## src/rtl/alu_operand_loader.sv

```systemverilog
// alu_operand_loader: captures A, B and opcode one per debounced button press and holds them stable for the ALU.
// Optional input debouncer enabled by defining ALU_DEBOUNCE_EN.
module alu_operand_loader #(
  parameter int WIDTH           = 6,
  parameter int OP_WIDTH        = 3,
  parameter int DEBOUNCE_CYCLES = 500000
) (
  input  logic                CLK,
  input  logic                RESET_N,
  input  logic [WIDTH-1:0]    SW,
  input  logic [OP_WIDTH-1:0] OP_SW,
  input  logic                BTN,
  input  logic                CLEAR,
  output logic [WIDTH-1:0]    A,
  output logic [WIDTH-1:0]    B,
  output logic [OP_WIDTH-1:0] ADD_SUB,
  output logic                OP_VALID,
  output logic                ISSUE,
  output logic [1:0]          STATE
);
  typedef enum logic [1:0] {LOAD_A, LOAD_B, LOAD_OP, EXEC} state_t;
  state_t state;
  logic sync1, sync2, level, prev, press;
  if (DEBOUNCE_CYCLES < 1) begin : g_bad_cfg
    $error("DEBOUNCE_CYCLES must be at least 1");
  end
  always_ff @(posedge CLK or negedge RESET_N)
    if (!RESET_N) begin
      sync1 <= 1'b0;
      sync2 <= 1'b0;
    end else begin
      sync1 <= BTN;
      sync2 <= sync1;
    end
`ifdef ALU_DEBOUNCE_EN
  localparam int CW = $clog2(DEBOUNCE_CYCLES + 1);
  logic [CW-1:0] cnt;
  logic          deb;
  // level must differ from the debounced value for DEBOUNCE_CYCLES edges in a row
  always_ff @(posedge CLK or negedge RESET_N)
    if (!RESET_N) begin
      cnt <= '0;
      deb <= 1'b0;
    end else if (sync2 == deb)
      cnt <= '0;
    else if (cnt == CW'(DEBOUNCE_CYCLES - 1)) begin
      cnt <= '0;
      deb <= sync2;
    end else
      cnt <= cnt + 1'b1;
  assign level = deb;
`else
  assign level = sync2;
`endif
  always_ff @(posedge CLK or negedge RESET_N)
    if (!RESET_N) begin
      prev  <= 1'b0;
      press <= 1'b0;
    end else begin
      prev  <= level;
      press <= level & ~prev;
    end
  always_ff @(posedge CLK or negedge RESET_N)
    if (!RESET_N) begin
      state    <= LOAD_A;
      A        <= '0;
      B        <= '0;
      ADD_SUB  <= '0;
      OP_VALID <= 1'b0;
      ISSUE    <= 1'b0;
    end else if (CLEAR) begin
      state    <= LOAD_A;
      A        <= '0;
      B        <= '0;
      ADD_SUB  <= '0;
      OP_VALID <= 1'b0;
      ISSUE    <= 1'b0;
    end else begin
      ISSUE <= 1'b0;
      if (press)
        case (state)
          LOAD_A: begin
            A     <= SW;
            state <= LOAD_B;
          end
          LOAD_B: begin
            B     <= SW;
            state <= LOAD_OP;
          end
          LOAD_OP: begin
            ADD_SUB  <= OP_SW;
            OP_VALID <= 1'b1;
            ISSUE    <= 1'b1;
            state    <= EXEC;
          end
          default: begin
            OP_VALID <= 1'b0;
            state    <= LOAD_A;
          end
        endcase
    end
  assign STATE = state;
endmodule

```

## config.mk

```make
export PLATFORM = asap7
export DESIGN_NAME = alu_operand_loader
export DESIGN_NICKNAME = d
export VERILOG_FILES = /design/src/rtl/alu_operand_loader.sv
export SDC_FILE = /design/constraint.sdc
export NUM_CORES = 1
export LEC_CHECK = 0
export ABC_AREA = 1
export BUFFER_PORTS_ARGS = -buffer_cell BUFx3_ASAP7_75t_R
export CORE_ASPECT_RATIO = 1.25
export CORE_MARGIN = 1
export CORE_UTILIZATION = 50
export CORNER = BC
export CTS_BUF_LIST = BUFx4_ASAP7_75t_R
export DETAILED_ROUTE_END_ITERATION = 8
export PLACE_DENSITY = 0.8
export SLEW_MARGIN = 20
export SYNTH_ARGS = -nofsm -noshare
export SYNTH_HDL_FRONTEND = slang
export SYNTH_SLANG_ARGS = --single-unit
```

## constraint.sdc

```tcl
# times in ps, capacitances in fF
create_clock -name CLK -period 270 [get_ports CLK]
set_input_delay 54 -clock CLK [delete_from_list [all_inputs] [get_ports CLK]]
set_output_delay 54 -clock CLK [all_outputs]
set_load 3 [all_outputs]
```

# --- Word-level counts from Yosys, hierarchy flattened ---
# Cells that the tools add are included.
totals:
  regBits: 23
  out_inout_bits: 19
  elab_cells: 43
classes:
  eq_ne: 3
  mux: 18
  n_bitwise: 2
  n_reduce_logical: 10
ops:
  columns: ["cell", "n"]
  rows:
  - ["$mux W6", 6]
  - ["$mux W3", 3]
  - ["$reduce_and A2 Y1", 4]
  - ["$reduce_bool A2 Y1", 4]
  - ["$pmux W2 S3", 1]
  - ["$mux W1", 5]
  - ["$mux W2", 2]
  - ["$eq A2 B1 Y1 const B", 1]
  - ["$eq A2 B2 Y1 const B", 1]
  - ["$logic_not A2 Y1", 1]
  - ["$ne A2 B1 Y1 const B", 1]
  - ["$pmux W1 S2", 1]
  - ["$reduce_or A2 Y1", 1]
  - ["$and A1 B1 Y1", 1]
  - ["$not A1 Y1", 1]

# --- Depth between registers and ports, before layout ---
# Gate-level depths: netlist of run 1.
depth:
  ltp_word: 5
  ltp_mapped: 5

# --- Worst setup path after synthesis of run 1 ---
# No wires, ideal clock.
synth_timing:
  kind: "register -> register"
  startpoint: "reg press"
  endpoint: "reg ADD_SUB[0]"
  setup_time_ps: 15.0
  arrival_time_ps: 126.4
  t_required_ps: 255.0
  setup_slack_ps: 128.6
  path_stages_with_launch: 5
  n_path_buf: 0
  synth_period_minus_slack_ps: 141.4
  path_cell_list: "DFFASRHQNx1 > NOR2x2 > NOR2x1 > OAI21x1 > NAND2x1"
synth_between:
  elab_chain_len: 2
synth_lines:
  columns: ["item", "line_no", "rtl"]
  rows:
  - ["start, declared", "23", "logic sync1, sync2, level, prev, press;"]
  - ["start signal, assigned", "61", "press <= level & ~prev;"]
  - ["$reduce_bool A2 Y1 (no line)", null, null]
  - ["$reduce_and A2 Y1 (no line)", null, null]
  - ["end signal, assigned", "68", "ADD_SUB <= '0;"]
  - ["end signal, assigned", "75", "ADD_SUB <= '0;"]
  - ["end signal, assigned", "91", "ADD_SUB <= OP_SW;"]
  - ["end, declared", "16", "output logic [OP_WIDTH-1:0] ADD_SUB,"]
# Every way passes these cells.
# A chain may end at the register's enable or synchronous reset.

# --- Final worst setup path of run 1 ---
layout_timing:
  startpoint: "reg state[0] (netlist: STATE[0])"
  endpoint: "out STATE[0]"
layout_rtl:
  columns: ["item", "line_no", "rtl"]
  rows:
  - ["start, declared", "22", "state_t state;"]
  - ["start signal, assigned", "65", "state <= LOAD_A;"]
  - ["start signal, assigned", "72", "state <= LOAD_A;"]
  - ["start signal, assigned", "84", "state <= LOAD_B;"]
  - ["end, declared", "19", "output logic [1:0] STATE"]
# No word-level cell between the ends.

==> results.tsv, run 1 <==
metric	value	unit
status	complete, no violations	
start_util	53.11	%
synth_seq_cells	23	
wl_per_cell	1.250	um
hpwl	245.2	um
cts_resized	0	
finClkSkew	1.624	ps
power_frac_seq	41.9	%
cts.sinks	23	
startpoint_type	flip-flop	
area_growth_syn_to_layout	27.97	%
antennaDiodeCount	0	
hold_path.class	in -> reg	
clkLatencyLatePin	39	ps
swShare	37.84	%
drv_cap	0	
crit_path_end_kind	output port	
combPwrFrac	30.4	%
max_freq	5.139	GHz
cts_htree_levels	1	
finalHoldViolCount	0	
cts_root_buf	BUFx4	
crit_required	216	ps
grt_usage	5.780	%
synth_area	18.40	um^2
crit_fanout	6	
ys_types	16	
whs	10.06	ps
fin_tns_setup	0	ps
power_switching	0.09242	mW
drive_above_1_share	29.44	%
num_rows	24	
num_io_pins	32	
routed_via_density	4.912	
ant_nets	0	
nFillCells	188	
post-route-min-period	194.6	ps
seq_area_frac_synth	47.39	%
cts_made_buffers	3	
cellLeakagePower	10.70	nW
synth_warnings	1	
min_period_over_period	72.08	%
post-place-cells	224	
gr-total-overflow	0	
gp_congestion	0.4992	
io_buffer_count	31	
synth_cells	125	
critPathKind	reg -> out	
cts_hold_buf	0	
drt_first_iter_violations	18	
first_global_vias	1122	
routed_wl	285	um
drt-pass1-iter-count	2	
design.die.area	65.20	um^2
syn_area_per_cell	0.1472	um^2
clk_path_buf_depth	2	
grt_max_degree	24	
num_vias	1120	
pwr-share-clk	27.7	%
crit_arrival	141	ps
slew_viol_final	0	
peakVddDrop	4018	uV
nNetsFinal	194	
cts_tree	done	
rsz0062_at_grt	no	
relSlewSlack	81.12	%
setup_viol	0	
die_x	7.425	um
postCtsSetupRepairBufs	0	
power_density	10370	mW/mm^2
die_h	8.781	um
worst_slew_pin_slew	60.42	ps
grt_pass1_wl	488	um
p_int	0.1518	mW
drcViolationCount	0	
core	34.64	um^2
clk_pin_slew	19	ps
fin_cells	228	
## path summary, 6_finish.rpt
kind                           from        to  slack, ps  cells past startpoint
setup / recovery           STATE[0]  STATE[0]         75                      2
hold / removal                  BTN     sync1         10                      1
setup reg to reg              press      B[3]        115                      4
hold reg to reg               sync1     level         32                      1
max in group asynchronous   RESET_N  OP_VALID        238                      1
min in group asynchronous   RESET_N      B[0]         14                      1
## registers in the layout, summed over array words and instances (netlist names)
register,cells
A,6
ADD_SUB,3
B,6
ISSUE,1
OP_VALID,1
STATE,2
level,1
press,1
prev,1
sync1,1
## routing by layer
layer  vias up  wire (um)  share of wire (%)  global-route usage (%)
M1         459          -                  -                       -
M2         581         97                 34                   11.54
M3          61        149                 52                   12.11
M4          19         20                7.0                   1.793
M5           0         17                6.0                   2.668
M6           0          0                  0                       0
M7           -          0                  0                       0
## kinds of logic after synthesis
group	after synthesis	share of synthesized area (%)
compound gates	27	16.96
buf+inv	37	11.09
flops	23	47.39
other cells	1	0.2377
simple gates	37	24.33
## Yosys cell counts
library cell / n / share of area [%]
NAND2x2: 7 / 5.5
BUFx6f: 2 / 1.6
NAND2x1: 10 / 4.8
OAI21x1: 22 / 14
INVx4: 2 / 0.95
AOI21x1: 3 / 1.9
AND2x2: 1 / 0.48
OA21x2: 2 / 1.1
DFFASRHQNx1: 23 / 47
NOR2x2: 3 / 2.4
INVx1: 30 / 7.1
NOR2x1: 7 / 3.3
NAND3x1: 9 / 7.8
TIEHIx1: 1 / 0.24
INVx8: 1 / 0.79
INVx2: 2 / 0.63
## through the flow
stage                     setup slack [ps]  power (mW)  area, um^2  utilization [%]
after floorplan                      128.6      0.1569       19.36                -
after global placement               104.6      0.1785       23.18            66.92
after detailed placement             102.2      0.1797       23.18            66.92
after CTS                            75.16      0.2456       23.55            67.97
after global routing                 71.08      0.2526       23.55            67.97
final                                75.40      0.2442       23.55            67.97
## power groups by stage
stage,clock network [mW],logic [mW],registers [mW]
2_1_floorplan,0,0.0534,0.103
3_3_place_gp,0,0.0738,0.105
3_5_place_dp,0,0.0748,0.105
4_1_cts,0.0684,0.0749,0.102
5_1_grt,0.0720,0.0780,0.103
6_report,0.0677,0.0743,0.102
## layout make-up
type / count / area, um^2 / area share (%)
Timing Repair Buffer: 31 / 2.712 / 11.52
Inverter: 35 / 1.750 / 7.430
Clock buffer: 3 / 0.3062 / 1.300
Tap cell: 48 / 1.400 / 5.944
Sequential cell: 23 / 8.719 / 37.03
Clock inverter: 1 / 0.05832 / 0.2477
Multi-Input combinational cell: 64 / 7.596 / 32.26
Tie cell: 23 / 1.006 / 4.272
## critical path: stages (launching register included)
cell and delay (ps):
DFFASRHQNx1 65, INVx1 17, BUFx3 18
## cells in the final DEF, fill, tap and decap left out, types with 3 or more instances in the layout
cell / synthesis / routed
BUFx3: 0 / 31
OAI21x1: 22 / 22
AOI21x1: 3 / 3
NOR2x2: 3 / 3
BUFx4: 0 / 3
NAND2x2: 7 / 7
INVx1: 30 / 30
DFFASRHQNx1: 23 / 23
NAND3x1: 9 / 9
NOR2x1: 7 / 7
INVx2: 2 / 3
NAND2x1: 10 / 10
TIEHIx1: 1 / 23
No activity file was read; power rests on OpenSTA's default activity.
==> inputs of run 2 (changes only) <==
==> constraint.sdc (replaced) <==
# times in ps, capacitances in fF
create_clock -name CLK -period 180 [get_ports CLK]
set_input_delay 36 -clock CLK [delete_from_list [all_inputs] [get_ports CLK]]
set_output_delay 36 -clock CLK [all_outputs]
set_load 3 [all_outputs]
==> results.tsv, run 2 (synthesis gave the netlist of run 1 again) <==
metric	value	unit	change
worst_slew_pin_slew	56.79	ps	-3.626 ps
cts_resized	0		unchanged
cts_root_buf	BUFx4		
relSlewSlack	82.25	%	+1.1 points
whs	5.179	ps	-4.886 ps
finClkSkew	1.634	ps	+0.009740 ps
ant_nets	0		unchanged
num_rows	24		unchanged
slew_viol_final	0		unchanged
die_h	8.781	um	unchanged
grt_usage	5.662	%	-0.12 points
cellLeakagePower	10.94	nW	+2.2%
max_freq	5.714	GHz	
cts_made_buffers	3		unchanged
critPathKind	reg -> out		
core	34.64	um^2	unchanged
fin_tns_setup	0	ps	unchanged
fin_cells	231		+1.3%
grt_max_degree	24		unchanged
peakVddDrop	5988	uV	+49%
crit_path_cell_trace	INVx4, BUFx3		
num_io_pins	32		unchanged
first_global_vias	1161		+3.5%
area_growth_syn_to_layout	29.48	%	
routed_via_density	4.870		-0.86%
final_common_cell	BUFx3		
pwr-share-clk	28.9	%	+1.2 points
crit_arrival	139	ps	-2 ps
drv_cap	0		unchanged
hpwl	243.9	um	-0.53%
grt_pass1_wl	491	um	+0.61%
design_area	23.82	um^2	+1.2%
num_vias	1125		+0.45%
post-place-cells	224		unchanged
cpPeakStageDelay	65	ps	about the same
drt_first_iter_violations	8		-10
power.total	0.3745	mW	+53%
power_frac_seq	40.7	%	-1.2 points
reg_top3	A: 6 flops, B: 6 flops, ADD_SUB: 3 flops		
post-route-min-period	175.0	ps	
clkLatencyLatePin	39	ps	about the same
cts_htree_levels	1		unchanged
gr-total-overflow	0		unchanged
crit_path_end_kind	output port		
wl_per_cell	1.221	um	-2.3%
crit_fanout	4		-2
antennaDiodeCount	0		unchanged
worst-path-buf-inv	2		unchanged
cts_tree	done		
start_util	53.11	%	unchanged
min_period_over_period	97.23	%	
hold_path.class	in -> reg		
setup_viol	0		unchanged
power_density	15720	mW/mm^2	+52%
swShare	35.79	%	-2.0 points
drcViolationCount	0		unchanged
routed_wl	282	um	-1.1%
slowest_stage	DFFASRHQNx1		
p_int	0.2404	mW	+58%
crit_family	flip-flops		
clk_pin_slew	17	ps	about the same
clk_path_buf_depth	2		unchanged
die_x	7.425	um	unchanged
power_switching	0.1341	mW	+45%
io_buffer_count	31		unchanged
startpoint_type	flip-flop		
status	complete, no violations		
gp_congestion	0.5156		+3.3%
drive_above_1_share	30.60	%	+1.2 points
cts.sinks	23		unchanged
mostFrequentLayoutCells	32 x BUFx3, 30 x INVx1, 23 x DFFASRHQNx1, 23 x TIEHIx1, 22 x OAI21x1		
combPwrFrac	30.4	%	about the same
nNetsFinal	197		+1.5%
drt-pass1-iter-count	2		unchanged
dpl_cell_area	23.18	um^2	unchanged
rsz0062_at_grt	no		
finalHoldViolCount	0		unchanged
design.die.area	65.20	um^2	unchanged
crit_required	144	ps	-72 ps
## run 2: cell types whose count changed in the layout (fill, tap and decap cells not counted)
cell   before  now
BUFx2       0    2
BUFx3      31   32
BUFx4       3    4
INVx2       3    2
## run 2: area by class of cell
type                       instances  area [um^2]
inverter                          35        1.750
clock buffer                       4       0.4082
fill                             194        10.82
sequential                        23        8.719
timing repair buffer              34        2.945
tap                               48        1.400
multi-input combinational         64        7.596
tie                               23        1.006
## run 2: through the flow
stage / utilization [%] / worst slack, ps
finish: 68.77 / 4.987
global route: 68.77 / 1.658
CTS: 68.52 / 3.721
detailed placement: 66.92 / 29.29
global placement: 66.92 / 30.63
floorplan: - / 38.59
## run 2: worst paths after layout
check	startpoint	end	slack (ps)	cells past startpoint
setup / recovery	STATE[1]	STATE[1]	5	2
min in group asynchronous	RESET_N	B[3]	12	2
max in group asynchronous	RESET_N	prev	156	2
setup reg to reg	press	B[4]	29	4
hold / removal	BTN	sync1	5	2
hold reg to reg	sync1	level	32	1
## run 2: what timing repair did
action,in CTS,in global routing
hold buffers,2,0
setup endpoints to repair,0,1
setup buffers,0,1
endpoints found under the hold margin,4,0
## run 2: power by group through the flow
stage                     Sequential (mW)  Combinational [mW]  Clock, mW
after floorplan                     0.155              0.0802          0
after global placement              0.157               0.111          0
after detailed placement            0.157               0.112          0
after CTS                           0.154               0.113      0.112
after global routing                0.153               0.120      0.115
final                               0.152               0.114      0.108
## run 2: metal layers
| metal | vias up | wire length, um | GRT usage (%) |
|---|---|---|---|
| M3 | 57 | 151 | 11.87 |
| M7 | - | 0 | 0 |
| M5 | 0 | 12 | 2.224 |
| M2 | 584 | 96 | 11.74 |
| M4 | 19 | 21 | 1.670 |
| M1 | 465 | - | - |
| M6 | 0 | 0 | 0 |
==> inputs of run 3 (changes only) <==
--- a/config.mk
+++ b/config.mk
@@ -5,7 +5,6 @@
 export SDC_FILE = /design/constraint.sdc
 export NUM_CORES = 1
 export LEC_CHECK = 0
-export ABC_AREA = 1
 export BUFFER_PORTS_ARGS = -buffer_cell BUFx3_ASAP7_75t_R
 export CORE_ASPECT_RATIO = 1.25
 export CORE_MARGIN = 1
@@ -13,7 +12,7 @@
 export CORNER = BC
 export CTS_BUF_LIST = BUFx4_ASAP7_75t_R
 export DETAILED_ROUTE_END_ITERATION = 8
-export PLACE_DENSITY = 0.8
+export PLACE_DENSITY = 0.81
 export SLEW_MARGIN = 20
 export SYNTH_ARGS = -nofsm -noshare
 export SYNTH_HDL_FRONTEND = slang
==> results.tsv, run 3 <==
metric	value	unit	change
synth_adder_area_share	0	%	unchanged
post-route-min-period	169.9	ps	-5.067 ps
reg_top3	A: 6 flops, B: 6 flops, ADD_SUB: 3 flops		
synth_seq_cells	23		unchanged
yosys.area.top_type_share	52.64	%	+5.3 points
synth-main-ff-cell	DFFASRHQNx1		
synth_cells	109		-13%
critPathMostFrequentCell	BUFx3		
gr-total-overflow	0		unchanged
clk_path_buf_depth	2		unchanged
wl_per_cell	1.390	um	+14%
num_vias	1131		+0.53%
place_ws	35.06	ps	+5.767 ps
rsz0062_at_grt	no		
drcViolationCount	0		unchanged
slew_viol_final	0		unchanged
yosys.area_share.simple	23.15	%	-1.2 points
start_util	52.54	%	-0.57 points
clk_pin_slew	17	ps	about the same
setup_viol	0		unchanged
mostFrequentLayoutCells	34 x BUFx3, 23 x DFFASRHQNx1, 23 x TIEHIx1		
nNetsFinal	181		-8.1%
final_util	68.55	%	-0.22 points
drt_first_iter_violations	47		+39
die_x	7.147	um	-3.7%
fin_tns_setup	0	ps	unchanged
whs	5.109	ps	-0.06992 ps
worst-path-buf-inv	3		+1
synth_comb_area_leader	simple AND/OR/NAND/NOR gates		
cpPeakStageDelay	45	ps	-20 ps
synth_area	16.56	um^2	-10%
area_growth_syn_to_layout	30.46	%	
reg2reg_slack	32	ps	+4 ps
startpoint_type	flip-flop		
routed_wl	296	um	+5.0%
cts.sinks	23		unchanged
antennaDiodeCount	0		unchanged
dr_wl_m4	28	um	+33%
design.die.area	60.28	um^2	-7.5%
crit_family	buffers and inverters		
post-place-cells	205		-8.5%
fin_cells	213		-7.8%
grt_usage	6.556	%	+0.89 points
min_period_over_period	94.41	%	-2.8 points
drive_above_1_share	38.32	%	+7.7 points
synth_largest_area_cell	DFFASRHQNx1		
io_buffer_count	31		unchanged
first_global_vias	1107		-4.7%
relSlewSlack	83.13	%	+0.88 points
async_flop_share	100.0	%	unchanged
ant_nets	0		unchanged
gp_congestion	0.5314		+3.1%
synth_warnings	1		unchanged
crit_required	144	ps	about the same
synth_compound_area_share	10.30	%	-6.7 points
synth_most_common_cell	DFFASRHQNx1		
cts_htree_levels	1		unchanged
cts_root_buf	BUFx4		
num_io_pins	32		unchanged
ys_types	23		+7
fin_ws	10.05	ps	+5.067 ps
peakVddDrop	7044	uV	+18%
syn_area_per_cell	0.1520	um^2	+3.2%
status	complete, no violations		
max_freq	5.884	GHz	+3.0%
yosys-top-cells-count	23 x DFFASRHQNx1, 20 x INVx1, 15 x NOR2x1, 11 x AO21x2, 8 x AND4x1		
drt-pass1-iter-count	2		unchanged
hpwl	232.5	um	-4.7%
crit_path_end_kind	output port		
routed_via_density	5.310		+9.0%
die_h	8.434	um	-4.0%
grt_pass1_wl	486	um	-1.0%
power_density	14160	mW/mm^2	-9.9%
finClkSkew	1.494	ps	-0.1394 ps
final_common_cell	BUFx3		
synth.area.top_cells	DFFASRHQNx1 53%, NOR2x1 7.9%, AO21x2 6.8%, INVx1 5.3%, AND4x1 4.9%		
crit_arrival	134	ps	-5 ps
crit_path_cell_trace	BUFx3, INVx3, BUFx3		
core	31.52	um^2	-9.0%
num_rows	23		-4.2%
slowest_stage	DFFASRHQNx1		
critPathKind	reg -> out		
grt_max_degree	24		unchanged
cts_made_buffers	3		unchanged
synth-xor-area-share	0.9683	%	+0.97 points
worst_slew_pin_slew	53.99	ps	-2.802 ps
wl_m3	157	um	+4.0%
cellLeakagePower	10.81	nW	-1.2%
wl_m2	94	um	-2.1%
cts_tree	done		
drv_cap	0		unchanged
finalHoldViolCount	0		unchanged
seq_area_frac_synth	52.64	%	+5.3 points
clkLatencyLatePin	39	ps	about the same
hold_path.class	in -> reg		
crit_fanout	12		+8
==> run 3: through the flow <==
| stage | power, mW | instance area (um^2) |
|---|---|---|
| global route | 0.3157 | 21.61 |
| global placement | 0.1963 | 20.88 |
| finish | 0.3059 | 21.61 |
| floorplan | 0.1794 | 17.53 |
| CTS | 0.3063 | 21.61 |
| detailed placement | 0.1972 | 20.88 |
==> run 3: per-layer routing <==
metal,GRT usage (%),up-vias,part of all wire [%]
M7,0,-,0
M6,0,0,0
M5,3.223,0,5.4
M4,2.523,20,9.5
M3,14.33,76,53
M2,11.89,588,32
M1,-,447,-
==> run 3: kinds of logic (layout without fill, tap and decap cells) <==
logic type      Yosys count  in the layout
simple gates             39             39
buf+inv                  28             64
flops                    23             23
compound gates           17             17
other cells               1             23
xor+xnor                  1              1
==> run 3: worst paths after layout <==
kind	depth (start not counted)	end	from
max in group asynchronous	2	A[5]	RESET_N
min in group asynchronous	2	ADD_SUB[2]	RESET_N
min reg2reg	1	prev	level
max	3	STATE[1]	STATE[1]
min	2	sync1	BTN
max reg2reg	3	A[3]	press
==> run 3: final cells by class <==
cell class	instances	area, um^2
clock buffer	4	0.4082
fill	189	9.914
inverter	23	1.166
multi-input combinational	57	5.701
sequential	23	8.719
tap	46	1.341
tie	23	1.006
timing repair buffer	37	3.266
==> run 3: power breakdown <==
group,switching (mW),internal (mW)
Clock,0.0562,0.0533
Sequential,0.00518,0.126
Combinational,0.0366,0.0289
Total,0.0980,0.208
==> run 3: worst reg2reg max path, stage by stage, from the launching register on <==
cell,delay [ps]
DFFASRHQNx1,63
INVx1,27
AND5x1,33
AO21x2,13
==> run 3: repair_timing <==
action | CTS | global route
setup endpoints to repair | 2 | 0
gates resized for setup | 0 | 0
hold buffers | 2 | 0
endpoints found under the hold margin | 5 | 0
setup buffers | 2 | 0
